## src/rtl/count_clk_pkg.sv

```systemverilog
// Shared constants and legality helpers for the twelve-hour BCD wall clock.
package count_clk_pkg;

  localparam logic [7:0] HH_RST = 8'h12;
  localparam logic [7:0] MM_RST = 8'h00;
  localparam logic [7:0] SS_RST = 8'h00;
  localparam logic       PM_RST = 1'b0;

  localparam logic [7:0] SEC_MIN_MAX    = 8'h59;
  localparam logic [7:0] HOUR_MAX       = 8'h12;
  localparam logic [7:0] HOUR_MIN       = 8'h01;
  localparam logic [7:0] HOUR_PM_TOGGLE = 8'h11;
  localparam logic [3:0] DIGIT_MAX      = 4'h9;

  function automatic logic legal_mod60(input logic [7:0] v);
    return (v[3:0] <= DIGIT_MAX) && (v[7:4] <= SEC_MIN_MAX[7:4]);
  endfunction

  function automatic logic legal_hour(input logic [7:0] v);
    return (v[3:0] <= DIGIT_MAX) && (v >= HOUR_MIN) && (v <= HOUR_MAX);
  endfunction

endpackage

```

## src/rtl/count_clk_bcd_mod60.sv

```systemverilog
// Two-digit packed-BCD 00-59 counter with enable, carry out and synchronous reset.
module bcd_mod60
  import count_clk_pkg::*;
#(
  parameter logic [7:0] RstVal = 8'h00
) (
  input  logic       clk,
  input  logic       reset,
  input  logic       ena,
  output logic [7:0] cnt,
  output logic       carry
);

  logic [7:0] cnt_d;

  always_comb begin
    cnt_d = cnt;
    carry = 1'b0;
    if (ena) begin
      if (cnt == SEC_MIN_MAX) begin
        cnt_d = 8'h00;
        carry = 1'b1;
      end else if (cnt[3:0] == DIGIT_MAX) begin
        cnt_d = {cnt[7:4] + 4'd1, 4'h0};
      end else begin
        cnt_d = {cnt[7:4], cnt[3:0] + 4'd1};
      end
    end
  end

  always_ff @(posedge clk) begin
    if (reset) begin
      cnt <= RstVal;
    end else begin
      cnt <= cnt_d;
    end
  end

endmodule

```

## src/rtl/count_clk.sv

```systemverilog
// Twelve-hour BCD wall clock; one enabled cycle is one second.
// Define COUNT_CLK_ILLEGAL_RECOVER_EN to reload 12:00:00 AM from any illegal stored value.
module count_clk
  import count_clk_pkg::*;
(
  input  logic       clk,
  input  logic       reset,
  input  logic       ena,
  output logic       pm,
  output logic [7:0] hh,
  output logic [7:0] mm,
  output logic [7:0] ss
);

  logic       sec_carry;
  logic       min_carry;
  logic       recover;
  logic       clr;
  logic [7:0] hh_d;
  logic       pm_d;

`ifdef COUNT_CLK_ILLEGAL_RECOVER_EN
  assign recover = ena & ~(legal_mod60(ss) & legal_mod60(mm) & legal_hour(hh));
`else
  assign recover = 1'b0;
`endif

  // Recovery reuses the synchronous reset path so all fields reload together.
  assign clr = reset | recover;

  bcd_mod60 #(
    .RstVal(SS_RST)
  ) u_ss (
    .clk  (clk),
    .reset(clr),
    .ena  (ena),
    .cnt  (ss),
    .carry(sec_carry)
  );

  bcd_mod60 #(
    .RstVal(MM_RST)
  ) u_mm (
    .clk  (clk),
    .reset(clr),
    .ena  (sec_carry),
    .cnt  (mm),
    .carry(min_carry)
  );

  always_comb begin
    hh_d = hh;
    pm_d = pm;
    if (min_carry) begin
      if (hh == HOUR_MAX) begin
        hh_d = HOUR_MIN;
      end else if (hh[3:0] == DIGIT_MAX) begin
        hh_d = {hh[7:4] + 4'd1, 4'h0};
      end else begin
        hh_d = {hh[7:4], hh[3:0] + 4'd1};
      end
      // Meridiem flips entering 12 o'clock, not on the 12 -> 01 step.
      if (hh == HOUR_PM_TOGGLE) begin
        pm_d = ~pm;
      end
    end
  end

  always_ff @(posedge clk) begin
    if (clr) begin
      hh <= HH_RST;
      pm <= PM_RST;
    end else begin
      hh <= hh_d;
      pm <= pm_d;
    end
  end

endmodule

```

## config.mk

```make
export PLATFORM = asap7
export DESIGN_NAME = count_clk
export DESIGN_NICKNAME = d
export VERILOG_FILES = /design/src/rtl/count_clk_pkg.sv /design/src/rtl/count_clk_bcd_mod60.sv /design/src/rtl/count_clk.sv
export SDC_FILE = /design/constraint.sdc
export NUM_CORES = 1
export LEC_CHECK = 0
export ABC_CLOCK_PERIOD_IN_PS = 333
export BUFFER_PORTS_ARGS = -buffer_cell BUFx2_ASAP7_75t_R
export CAP_MARGIN = 15
export CORE_MARGIN = 0.75
export CORE_UTILIZATION = 45
export CORNER = BC
export DETAILED_ROUTE_END_ITERATION = 7
export GPL_ROUTABILITY_DRIVEN = 0
export MAX_ROUTING_LAYER = M5
export PLACE_DENSITY = 0.74
export SETUP_SLACK_MARGIN = 5.0
export SYNTH_ARGS = -nofsm -noshare
export SYNTH_HDL_FRONTEND = slang
export SYNTH_SLANG_ARGS = --single-unit
```

## constraint.sdc

```tcl
# times in ps, capacitances in fF
create_clock -name clk -period 333 [get_ports clk]
set_clock_uncertainty 20 [all_clocks]
set_input_delay 33.3 -clock clk [delete_from_list [all_inputs] [get_ports clk]]
set_output_delay 33.3 -clock clk [all_outputs]
set_load 3 [all_outputs]
```

==> flow_metrics.py, run 1 <==
metrics = {
    "synthesis": {
        "ys.flop_type": "DFFHQNx1",
        "synth_nets": 170,
        "yosys.cell_types.count": 29,
        "syn_area_sq_um": 20.79,
        "synthTopCellsByCount": "DFFHQNx1 (25), INVx1 (22), AND2x2 (15)",
        "synthCells": 167,
        "syn_area_per_cell_sq_um": 0.1245,
        "synth_area_leaders": "DFFHQNx1 (35%), AND2x2 (6.3%), XNOR2x2 (5.4%)",
        "ys_warn_count": 1,
        "synth_seq_cells": 25,
        "async_flop_share": 0,
        "yosysMostFrequentCell": "DFFHQNx1",
        "ys_seq_area_frac": 0.3506,
        "synth_top_cell_area_share": 0.3506,
        "synth.largest_area_cell": "DFFHQNx1",
    },
    "routing": {
        "via_per_inst": 6.633,
        "wl_m3_um": 198,
        "wl_m4_um": 32,
        "detail_route.wl_per_cell_um": 1.665,
        "vias": 1625,
        "drtIter0Drc": 21,
        "first_pass_iters": 3,
        "postRouteAntennaNets": 0,
        "wl_m2_um": 165,
        "drc": 0,
        "wl_um": 408,
    },
    "grt": {
        "grt_first_pass_wirelength_um": 667,
        "grt_pass1_vias": 1546,
        "use_m3": 0.1503,
        "overflow": 0,
        "gr-usage-m4": 0.01708,
        "grtUsagem2": 0.1756,
        "grt_max_degree": 20,
        "busiest_layer": "M2",
        "grt_use_total": 0.09763,
    },
    "setup_path": {
        "worstSetupEndpointType": "register",
        "cp_top_family": "simple AND/OR/NAND/NOR gates",
        "cp.required_ps": 342,
        "critical_path.cell_chain": "INVx4, OR5x1, OR5x1, OAI21x1, AND3x2",
        "crit_fanout": 6,
        "r2r_setup_slack_ps": 110,
        "reg2reg_to": "u_mm.cnt[7]",
        "rr_worst_depth": 5,
        "crit_type": "register to register",
        "slowest_stage": "DFFHQNx1",
        "startpoint_type": "register",
        "r2r-start": "u_ss.cnt[2]",
        "crit_path_max_incr_delay_ps": 62,
        "critPathMostFrequentCell": "OR5x1",
        "crit_buf_inv": 1,
        "critPathArrivalTime_ps": 233,
    },
    "pwr": {
        "vdd_drop_max_mv": 1.542,
        "p_leak_uw": 0.01530,
        "power.density_nw_per_um2": 7220,
    },
    "die": {
        "num_rows": 24,
        "initial_core_util": 0.4753,
        "pin_count": 28,
        "dieWidth_um": 8.297,
        "core_area_sq_um": 43.74,
        "die_y_um": 8.297,
        "dieArea_sq_um": 68.84,
    },
    "clock_tree": {
        "cts.sinks": 25,
        "ctsResizeCount": 0,
        "clk_path_buf_depth": 2,
        "cts_buffers": 3,
        "clkLatencyLatePin_ps": 37,
        "clk_pin_slew_ps": 32,
        "cts.htree.levels": 1,
        "clockRootBuffer": "BUFx2",
        "cts_hold_buf": 2,
        "postCtsSetupBuffers": 0,
        "cts_tree": "done",
    },
    "flow_run": {
        "maxCapViolations": 0,
    },
    "timing": {
        "final.setup.tns_ps": 0,
        "period_share": 0.6708,
        "clock.fmax_mhz": 4477,
        "worstMarginPinSlew_ps": 98.05,
        "fin_hold_ws_ps": 6.723,
        "slew_viol_final": 0,
        "rsz0062_at_grt": "no",
        "setup_viol": 0,
        "layout_min_cycle_time_ps": 223.4,
        "hold_viol_final": 0,
        "relSlewSlack": 0.6936,
    },
    "final_layout": {
        "fin_nets": 201,
        "fin_util": 0.5573,
        "n_antenna_cell": 0,
        "layout-drive-gt1-share": 0.3756,
        "area_delta_synth_final_pct": 17.25,
    },
    "worst_hold_path": {
        "min_path_cells": 3,
        "min_path_type": "input pin to register",
        "hp-start": "reset",
        "min_to": "u_ss.cnt[3]",
    },
    "placement": {
        "portBuffers": 27,
        "hpwl_um": 307,
    },
    "outcome": {
        "status": "completed",
    },
}
[tightest hold or removal path, cell delays in order]
cell and delay [ps]:
BUFx2 10, BUFx2 24, AOI21x1 9
[where the power goes]
part | total (uW) | internal [uW] | switching [uW]
clock | 51.8 | 16.2 | 35.6
combinational | 9.71 | 3.61 | 6.08
sequential | 115 | 113 | 1.19
[routing by layer]
| metal | part of all wire | vias up |
|---|---|---|
| M4 | 0.078 | 14 |
| M6 | 0 | 0 |
| M7 | 0 | - |
| M1 | - | 658 |
| M2 | 0.40 | 859 |
| M5 | 0.027 | 0 |
| M3 | 0.49 | 94 |
[stage by stage]
stage	worst slack (ps)	power [uW]	instance area, sq um	cells
4_1_cts	111.0	176.5	24.38	245
6_report	109.6	176.0	24.38	245
3_5_place_dp	111.0	128.1	23.94	239
2_1_floorplan	116.2	125.8	20.79	167
3_3_place_gp	114.9	128.0	23.94	239
5_1_grt	103.1	179.6	24.38	245
[how the worst max path moves through the flow]
stage,from,endpoint,slack (ps),cells past startpoint
after floorplan,u_ss.cnt[2],u_mm.cnt[7],116,5
after global placement,u_ss.cnt[2],u_mm.cnt[7],115,5
after detailed placement,u_ss.cnt[2],u_mm.cnt[7],111,5
after CTS,u_ss.cnt[2],u_mm.cnt[7],111,5
after global routing,u_ss.cnt[2],u_mm.cnt[7],103,5
final,u_ss.cnt[2],u_mm.cnt[7],110,5
[flip-flops by register name (all words and copies together), names as in the netlist]
name	count
hh	8
pm	1
u_mm.cnt	8
u_ss.cnt	8
[logic make-up after synthesis]
logic type	Yosys count	share of synthesized area
compound gates	29	0.1613
xor+xnor	7	0.05400
buf+inv	32	0.07784
flops	25	0.3506
simple gates	74	0.3562
[placed cells by master, fill, tap and decap left out]
cell type	netlist	final
BUFx2	3	33
DFFHQNx1	25	25
INVx1	22	22
AND2x2	15	15
AO21x1	10	10
AND3x1	9	9
NAND2x1	8	8
AND4x1	8	8
OR3x1	7	7
XNOR2x2	7	7
INVx2	6	6
OR4x1	6	6
AND5x1	6	6
AO32x1	5	5
NOR2x1	5	5
OR5x1	4	4
OA21x2	4	4
AND5x2	2	2
OAI21x1	2	2
AOI21x1	2	2
AO221x1	2	2
OR2x2	2	2
INVx4	1	1
AND3x2	1	1
OA211x2	1	1
OR3x2	1	1
AOI211x1	1	1
AO31x2	1	1
AOI221x1	1	1
[layout make-up]
cell class,instances,area [sq um]
Multi-Input combinational cell,110,11.88
Inverter,29,1.400
Timing Repair Buffer,29,2.114
Fill cell,232,19.36
Tap cell,48,1.400
Clock buffer,4,0.2916
Sequential cell,25,7.290
No activity file was read; power rests on OpenSTA's default activity.
==> run 2: changes to the inputs <==
--- a/config.mk
+++ b/config.mk
@@ -5,7 +5,7 @@
 export SDC_FILE = /design/constraint.sdc
 export NUM_CORES = 1
 export LEC_CHECK = 0
-export ABC_CLOCK_PERIOD_IN_PS = 333
+export ABC_CLOCK_PERIOD_IN_PS = 220
 export BUFFER_PORTS_ARGS = -buffer_cell BUFx2_ASAP7_75t_R
 export CAP_MARGIN = 15
 export CORE_MARGIN = 0.75
==> constraint.sdc (replaced) <==
# times in ps, capacitances in fF
create_clock -name clk -period 220 [get_ports clk]
set_clock_uncertainty 20 [all_clocks]
set_input_delay 22 -clock clk [delete_from_list [all_inputs] [get_ports clk]]
set_output_delay 22 -clock clk [all_outputs]
set_load 3 [all_outputs]
==> run 2 against run 1 <==
Effect of this change:
- sequential power up 50%
- critical path depth unchanged
- clock power up 48%
- combinational power up 82%
- die area stayed put
- total power is 52% higher
- fmax grew 7.1%
- first-iteration DRC count rose by 52%
- largest power group unchanged
==> flow_metrics.py, run 2 (same netlist as run 1, synthesis figures left out) <==
metrics = {
    "outcome": {
        "status": "completed",
    },
    "final_layout": {
        "top_regs": "hh x8, u_mm.cnt x8, u_ss.cnt x8",
        "layout-drive-gt1-share": 0.4340,
        "most-common-layout-cells": "BUFx2 (34), DFFHQNx1 (23), INVx1 (22)",
        "final_cell_area_sq_um": 25.72,
        "area_delta_synth_final_pct": 23.70,
        "n_antenna_cell": 0,
        "fin_nets": 216,
        "final_common_cell": "BUFx2",
    },
    "timing": {
        "layout_min_cycle_time_ps": 208.6,
        "setup_viol": 0,
        "hold_viol_final": 0,
        "period_share": 0.9481,
        "relSlewSlack": 0.6962,
        "slew_viol_final": 0,
        "rsz0062_at_grt": "no",
        "clock.fmax_mhz": 4794,
        "final.setup.tns_ps": 0,
        "fin_hold_ws_ps": 2.787,
        "worstMarginPinSlew_ps": 97.22,
        "fin_ws_ps": 11.42,
    },
    "placement": {
        "dpl_cell_area_sq_um": 25.19,
        "hpwl_um": 320.7,
        "portBuffers": 27,
        "dp_slack_ps": 8.708,
    },
    "clock_tree": {
        "cts.sinks": 25,
        "cts.htree.levels": 1,
        "clockRootBuffer": "BUFx2",
        "cts_buffers": 3,
        "cts_tree": "done",
        "clkLatencyLatePin_ps": 37,
        "clk_pin_slew_ps": 31,
        "clk_path_buf_depth": 2,
    },
    "setup_path": {
        "reg2reg_to": "u_mm.cnt[7]",
        "startpoint_type": "register",
        "critPathArrivalTime_ps": 217,
        "worstSetupEndpointType": "register",
        "crit_fanout": 6,
        "cp.required_ps": 229,
        "r2r_setup_slack_ps": 11,
        "rr_worst_depth": 5,
        "crit_type": "register to register",
        "r2r-start": "u_ss.cnt[2]",
    },
    "routing": {
        "wl_m3_um": 210,
        "vias": 1684,
        "via_per_inst": 6.477,
        "drc": 0,
        "wl_m2_um": 169,
        "wl_um": 422,
        "postRouteAntennaNets": 0,
        "drtIter0Drc": 32,
        "first_pass_iters": 2,
        "wl_m4_um": 32,
        "detail_route.wl_per_cell_um": 1.623,
    },
    "grt": {
        "grt_pass1_vias": 1601,
        "grt_use_total": 0.1014,
        "overflow": 0,
        "grt_max_degree": 20,
        "grt_first_pass_wirelength_um": 699,
    },
    "worst_hold_path": {
        "min_path_cells": 4,
        "min_path_type": "input pin to register",
        "hp-start": "reset",
        "min_to": "u_ss.cnt[3]",
    },
    "die": {
        "initial_core_util": 0.4753,
        "die_y_um": 8.297,
        "num_rows": 24,
        "dieArea_sq_um": 68.84,
        "core_area_sq_um": 43.74,
        "dieWidth_um": 8.297,
        "pin_count": 28,
    },
    "pwr": {
        "vdd_drop_max_mv": 2.532,
        "power.density_nw_per_um2": 10400,
        "power.total_uw": 267.6,
        "p_leak_uw": 0.01717,
    },
    "flow_run": {
        "maxCapViolations": 0,
    },
}
[run 2: stage by stage]
step,std cells,utilization
detailed placement,253,0.5760
finish,260,0.5880
floorplan,167,-
global placement,253,0.5760
CTS,260,0.5877
global route,260,0.5880
[run 2: cell type report]
class | count | area, sq um
clock buffers | 4 | 0.2916
fillers | 224 | 18.02
inverters | 29 | 1.400
multi-input cells | 110 | 11.90
flip-flops and latches | 25 | 7.319
well taps | 48 | 1.400
repair buffers | 44 | 3.412
[run 2: how the worst max path moves through the flow]
| stage | start | slack (ps) | depth (start not counted) | endpoint |
|---|---|---|---|---|
| 2_1_floorplan | u_ss.cnt[2] | 8 | 5 | u_mm.cnt[7] |
| 3_3_place_gp | u_ss.cnt[2] | 12 | 5 | u_mm.cnt[7] |
| 3_5_place_dp | u_ss.cnt[2] | 9 | 5 | u_mm.cnt[7] |
| 4_1_cts | u_ss.cnt[2] | 8 | 5 | u_mm.cnt[7] |
| 5_1_grt | u_ss.cnt[2] | 6 | 5 | u_mm.cnt[7] |
| 6_report | u_ss.cnt[2] | 11 | 5 | u_mm.cnt[7] |
[run 2: timing repair]
item / in CTS / in global routing
hold buffers: 3 / 0
endpoints found under the setup margin: 0 / 2
setup buffers: 0 / 0
resized for setup: 0 / 1
endpoints found under the hold margin: 3 / 0
[run 2: power by group]
| part | total, uW | switching [uW] | internal (uW) |
|---|---|---|---|
| clock | 76.8 | 52.3 | 24.5 |
| sequential | 173 | 1.44 | 172 |
| combinational | 17.7 | 10.1 | 7.52 |
[run 2: critical path, stage by stage, from the launching register on]
cell	delay, ps
DFFHQNx2	53
INVx4	8
OR5x1	44
OR5x1	42
OAI21x1	12
AND3x2	20
[run 2: per-layer routing]
layer / share of wire / track usage / up-vias
M7: 0 / - / -
M6: 0 / - / 0
M5: 0.021 / 0.02055 / 0
M4: 0.076 / 0.01769 / 14
M3: 0.50 / 0.1635 / 97
M2: 0.40 / 0.1739 / 885
M1: - / - / 688
==> run 3: changes to the inputs <==
--- a/config.mk
+++ b/config.mk
@@ -5,7 +5,7 @@
 export SDC_FILE = /design/constraint.sdc
 export NUM_CORES = 1
 export LEC_CHECK = 0
-export ABC_CLOCK_PERIOD_IN_PS = 220
+export ABC_CLOCK_PERIOD_IN_PS = 190
 export BUFFER_PORTS_ARGS = -buffer_cell BUFx2_ASAP7_75t_R
 export CAP_MARGIN = 15
 export CORE_MARGIN = 0.75
@@ -14,7 +14,7 @@
 export DETAILED_ROUTE_END_ITERATION = 7
 export GPL_ROUTABILITY_DRIVEN = 0
 export MAX_ROUTING_LAYER = M5
-export PLACE_DENSITY = 0.74
+export PLACE_DENSITY = 0.76
 export SETUP_SLACK_MARGIN = 5.0
 export SYNTH_ARGS = -nofsm -noshare
 export SYNTH_HDL_FRONTEND = slang
==> constraint.sdc (replaced) <==
# times in ps, capacitances in fF
create_clock -name clk -period 190 [get_ports clk]
set_clock_uncertainty 20 [all_clocks]
set_input_delay 19 -clock clk [delete_from_list [all_inputs] [get_ports clk]]
set_output_delay 19 -clock clk [all_outputs]
set_load 3 [all_outputs]
==> run 3 against run 2 <==
Effect of this change:
- wire length up 20%
- design area is 18% higher
- register-to-register slack got worse by 23 ps
- core utilization up 11 points
- non-clock buffer count increased by 34
- highest routed layer unchanged
- critical path type unchanged
- total power increased by 19%
- combinational power grew 59%
- fmax up 3.7%
- the flow now finishes with violations (hold timing, setup timing)
==> flow_metrics.py, run 3 (same netlist as run 1, synthesis figures left out) <==
metrics = {
    "die": {
        "pin_count": 28,
        "initial_core_util": 0.4753,
        "dieWidth_um": 8.297,
        "core_area_sq_um": 43.74,
        "num_rows": 24,
        "dieArea_sq_um": 68.84,
        "die_y_um": 8.297,
    },
    "final_layout": {
        "n_antenna_cell": 0,
        "fin_nets": 251,
        "fin_util": 0.6943,
        "area_delta_synth_final_pct": 46.07,
        "final_cell_area_sq_um": 30.37,
        "final_common_cell": "BUFx3",
        "top_regs": "hh x8, u_mm.cnt x8, u_ss.cnt x8",
        "most-common-layout-cells": "BUFx3 (43), BUFx2 (33), DFFHQNx1 (22)",
        "layout-drive-gt1-share": 0.5587,
    },
    "grt": {
        "grt_first_pass_wirelength_um": 817,
        "overflow": 0,
        "grt_use_total": 0.1220,
        "grt_pass1_vias": 1838,
        "grt_max_degree": 14,
    },
    "placement": {
        "hpwl_um": 363.6,
        "portBuffers": 27,
        "dp_slack_ps": -10.79,
        "dpl_cell_area_sq_um": 27.57,
    },
    "outcome": {
        "violations": "hold timing, setup timing",
        "status": "finished, violations left",
    },
    "setup_path": {
        "r2r-start": "u_ss.cnt[2]",
        "crit_type": "register to register",
        "cp.required_ps": 202,
        "startpoint_type": "register",
        "reg2reg_to": "u_mm.cnt[6]",
        "rr_worst_depth": 5,
        "crit_fanout": 5,
        "r2r_setup_slack_ps": -11,
        "critPathArrivalTime_ps": 213,
        "worstSetupEndpointType": "register",
    },
    "worst_hold_path": {
        "min_path_cells": 4,
        "min_path_type": "input pin to register",
        "hp-start": "reset",
        "min_to": "pm",
    },
    "flow_run": {
        "maxCapViolations": 0,
    },
    "routing": {
        "postRouteAntennaNets": 0,
        "first_pass_iters": 4,
        "wl_m4_um": 41,
        "vias": 1925,
        "detail_route.wl_per_cell_um": 1.712,
        "wl_m2_um": 188,
        "drc": 0,
        "wl_m3_um": 266,
        "wl_um": 505,
        "drtIter0Drc": 28,
        "via_per_inst": 6.525,
    },
    "timing": {
        "rsz0062_at_grt": "yes",
        "relSlewSlack": 0.7906,
        "layout_min_cycle_time_ps": 201.1,
        "hold_viol_final": 1,
        "fin_hold_ws_ps": -0.4113,
        "slew_viol_final": 0,
        "setup_viol": 15,
        "clock.fmax_mhz": 4972,
        "fin_ws_ps": -11.11,
        "period_share": 1.058,
        "worstMarginPinSlew_ps": 67.01,
    },
    "clock_tree": {
        "clockRootBuffer": "BUFx2",
        "clk_pin_slew_ps": 32,
        "cts_tree": "done",
        "cts.sinks": 25,
        "cts.htree.levels": 1,
        "clk_path_buf_depth": 2,
        "cts_buffers": 3,
        "clkLatencyLatePin_ps": 37,
    },
    "pwr": {
        "p_seq_frac": 0.631,
        "power.density_nw_per_um2": 10470,
        "power.internal_uw": 241.6,
        "swShare": 0.2399,
        "vdd_drop_max_mv": 3.321,
        "clock_power_share": 0.280,
        "p_switching_uw": 76.25,
        "p_comb_frac": 0.089,
        "p_leak_uw": 0.02221,
    },
}
[run 3: cell types whose count changed in the layout (fill, tap and decap cells not counted), moves of 3 or more]
cell	change
AND5x1	-4
BUFx4f	+3
INVx1	-3
BUFx3	+29
BUFx6f	+3
AND5x2	+5
[run 3: cell type report]
cell class	instances	area [sq um]
flip-flops and latches	25	7.334
multi-input cells	111	13.22
repair buffers	78	6.663
clock buffers	4	0.2916
fillers	204	13.37
well taps	48	1.400
inverters	29	1.458
[run 3: how the worst max path moves through the flow]
stage                            from     endpoint  cells after the start
after global placement    u_ss.cnt[2]        hh[0]                      4
after detailed placement  u_mm.cnt[1]  u_mm.cnt[7]                      5
after floorplan           u_ss.cnt[1]  u_mm.cnt[7]                      5
after CTS                 u_ss.cnt[2]  u_mm.cnt[7]                      5
after global routing      u_ss.cnt[2]  u_mm.cnt[7]                      5
final                     u_ss.cnt[2]  u_mm.cnt[6]                      5
[run 3: critical path, cell delays in order (launching register included)]
cell      delay (ps)
DFFHQNx2          53
INVx4              6
OR5x1             41
OR5x1             41
NAND2x1           13
OA211x2           20
[run 3: through the flow]
| stage | setup TNS [ps] | instances | power (uW) |
|---|---|---|---|
| 2_1_floorplan | -144.0 | 167 | 220.9 |
| 3_3_place_gp | -79.05 | 276 | 231.4 |
| 3_5_place_dp | -101.3 | 276 | 231.8 |
| 4_1_cts | -29.53 | 290 | 316.2 |
| 5_1_grt | -122.6 | 295 | 325.5 |
| 6_report | -66.82 | 295 | 317.9 |
[run 3: what timing repair did]
| item | CTS | global route |
|---|---|---|
| cloned | 1 | 0 |
| endpoints found under the setup margin | 19 | 21 |
| hold buffers | 4 | 0 |
| endpoints found under the hold margin | 6 | 0 |
| pin swaps | 18 | 8 |
| setup buffers | 5 | 5 |
| resized for setup | 8 | 7 |
[run 3: power groups by stage]
stage          Sequential [uW]  Combinational (uW)  Clock [uW]
3_3_place_gp               208                23.0           0
5_1_grt                    201                29.5        95.2
3_5_place_dp               208                23.3           0
2_1_floorplan              209                12.1           0
6_report                   201                28.2        89.1
4_1_cts                    201                26.0        89.6
[run 3: routing by layer]
layer  share of wire  GRT usage  up-vias
M7                 0          -        -
M6                 0          -        0
M5             0.018    0.02248        0
M4             0.081    0.02013       14
M3              0.53     0.2084      114
M2              0.37     0.1987     1035
M1                 -          -      762
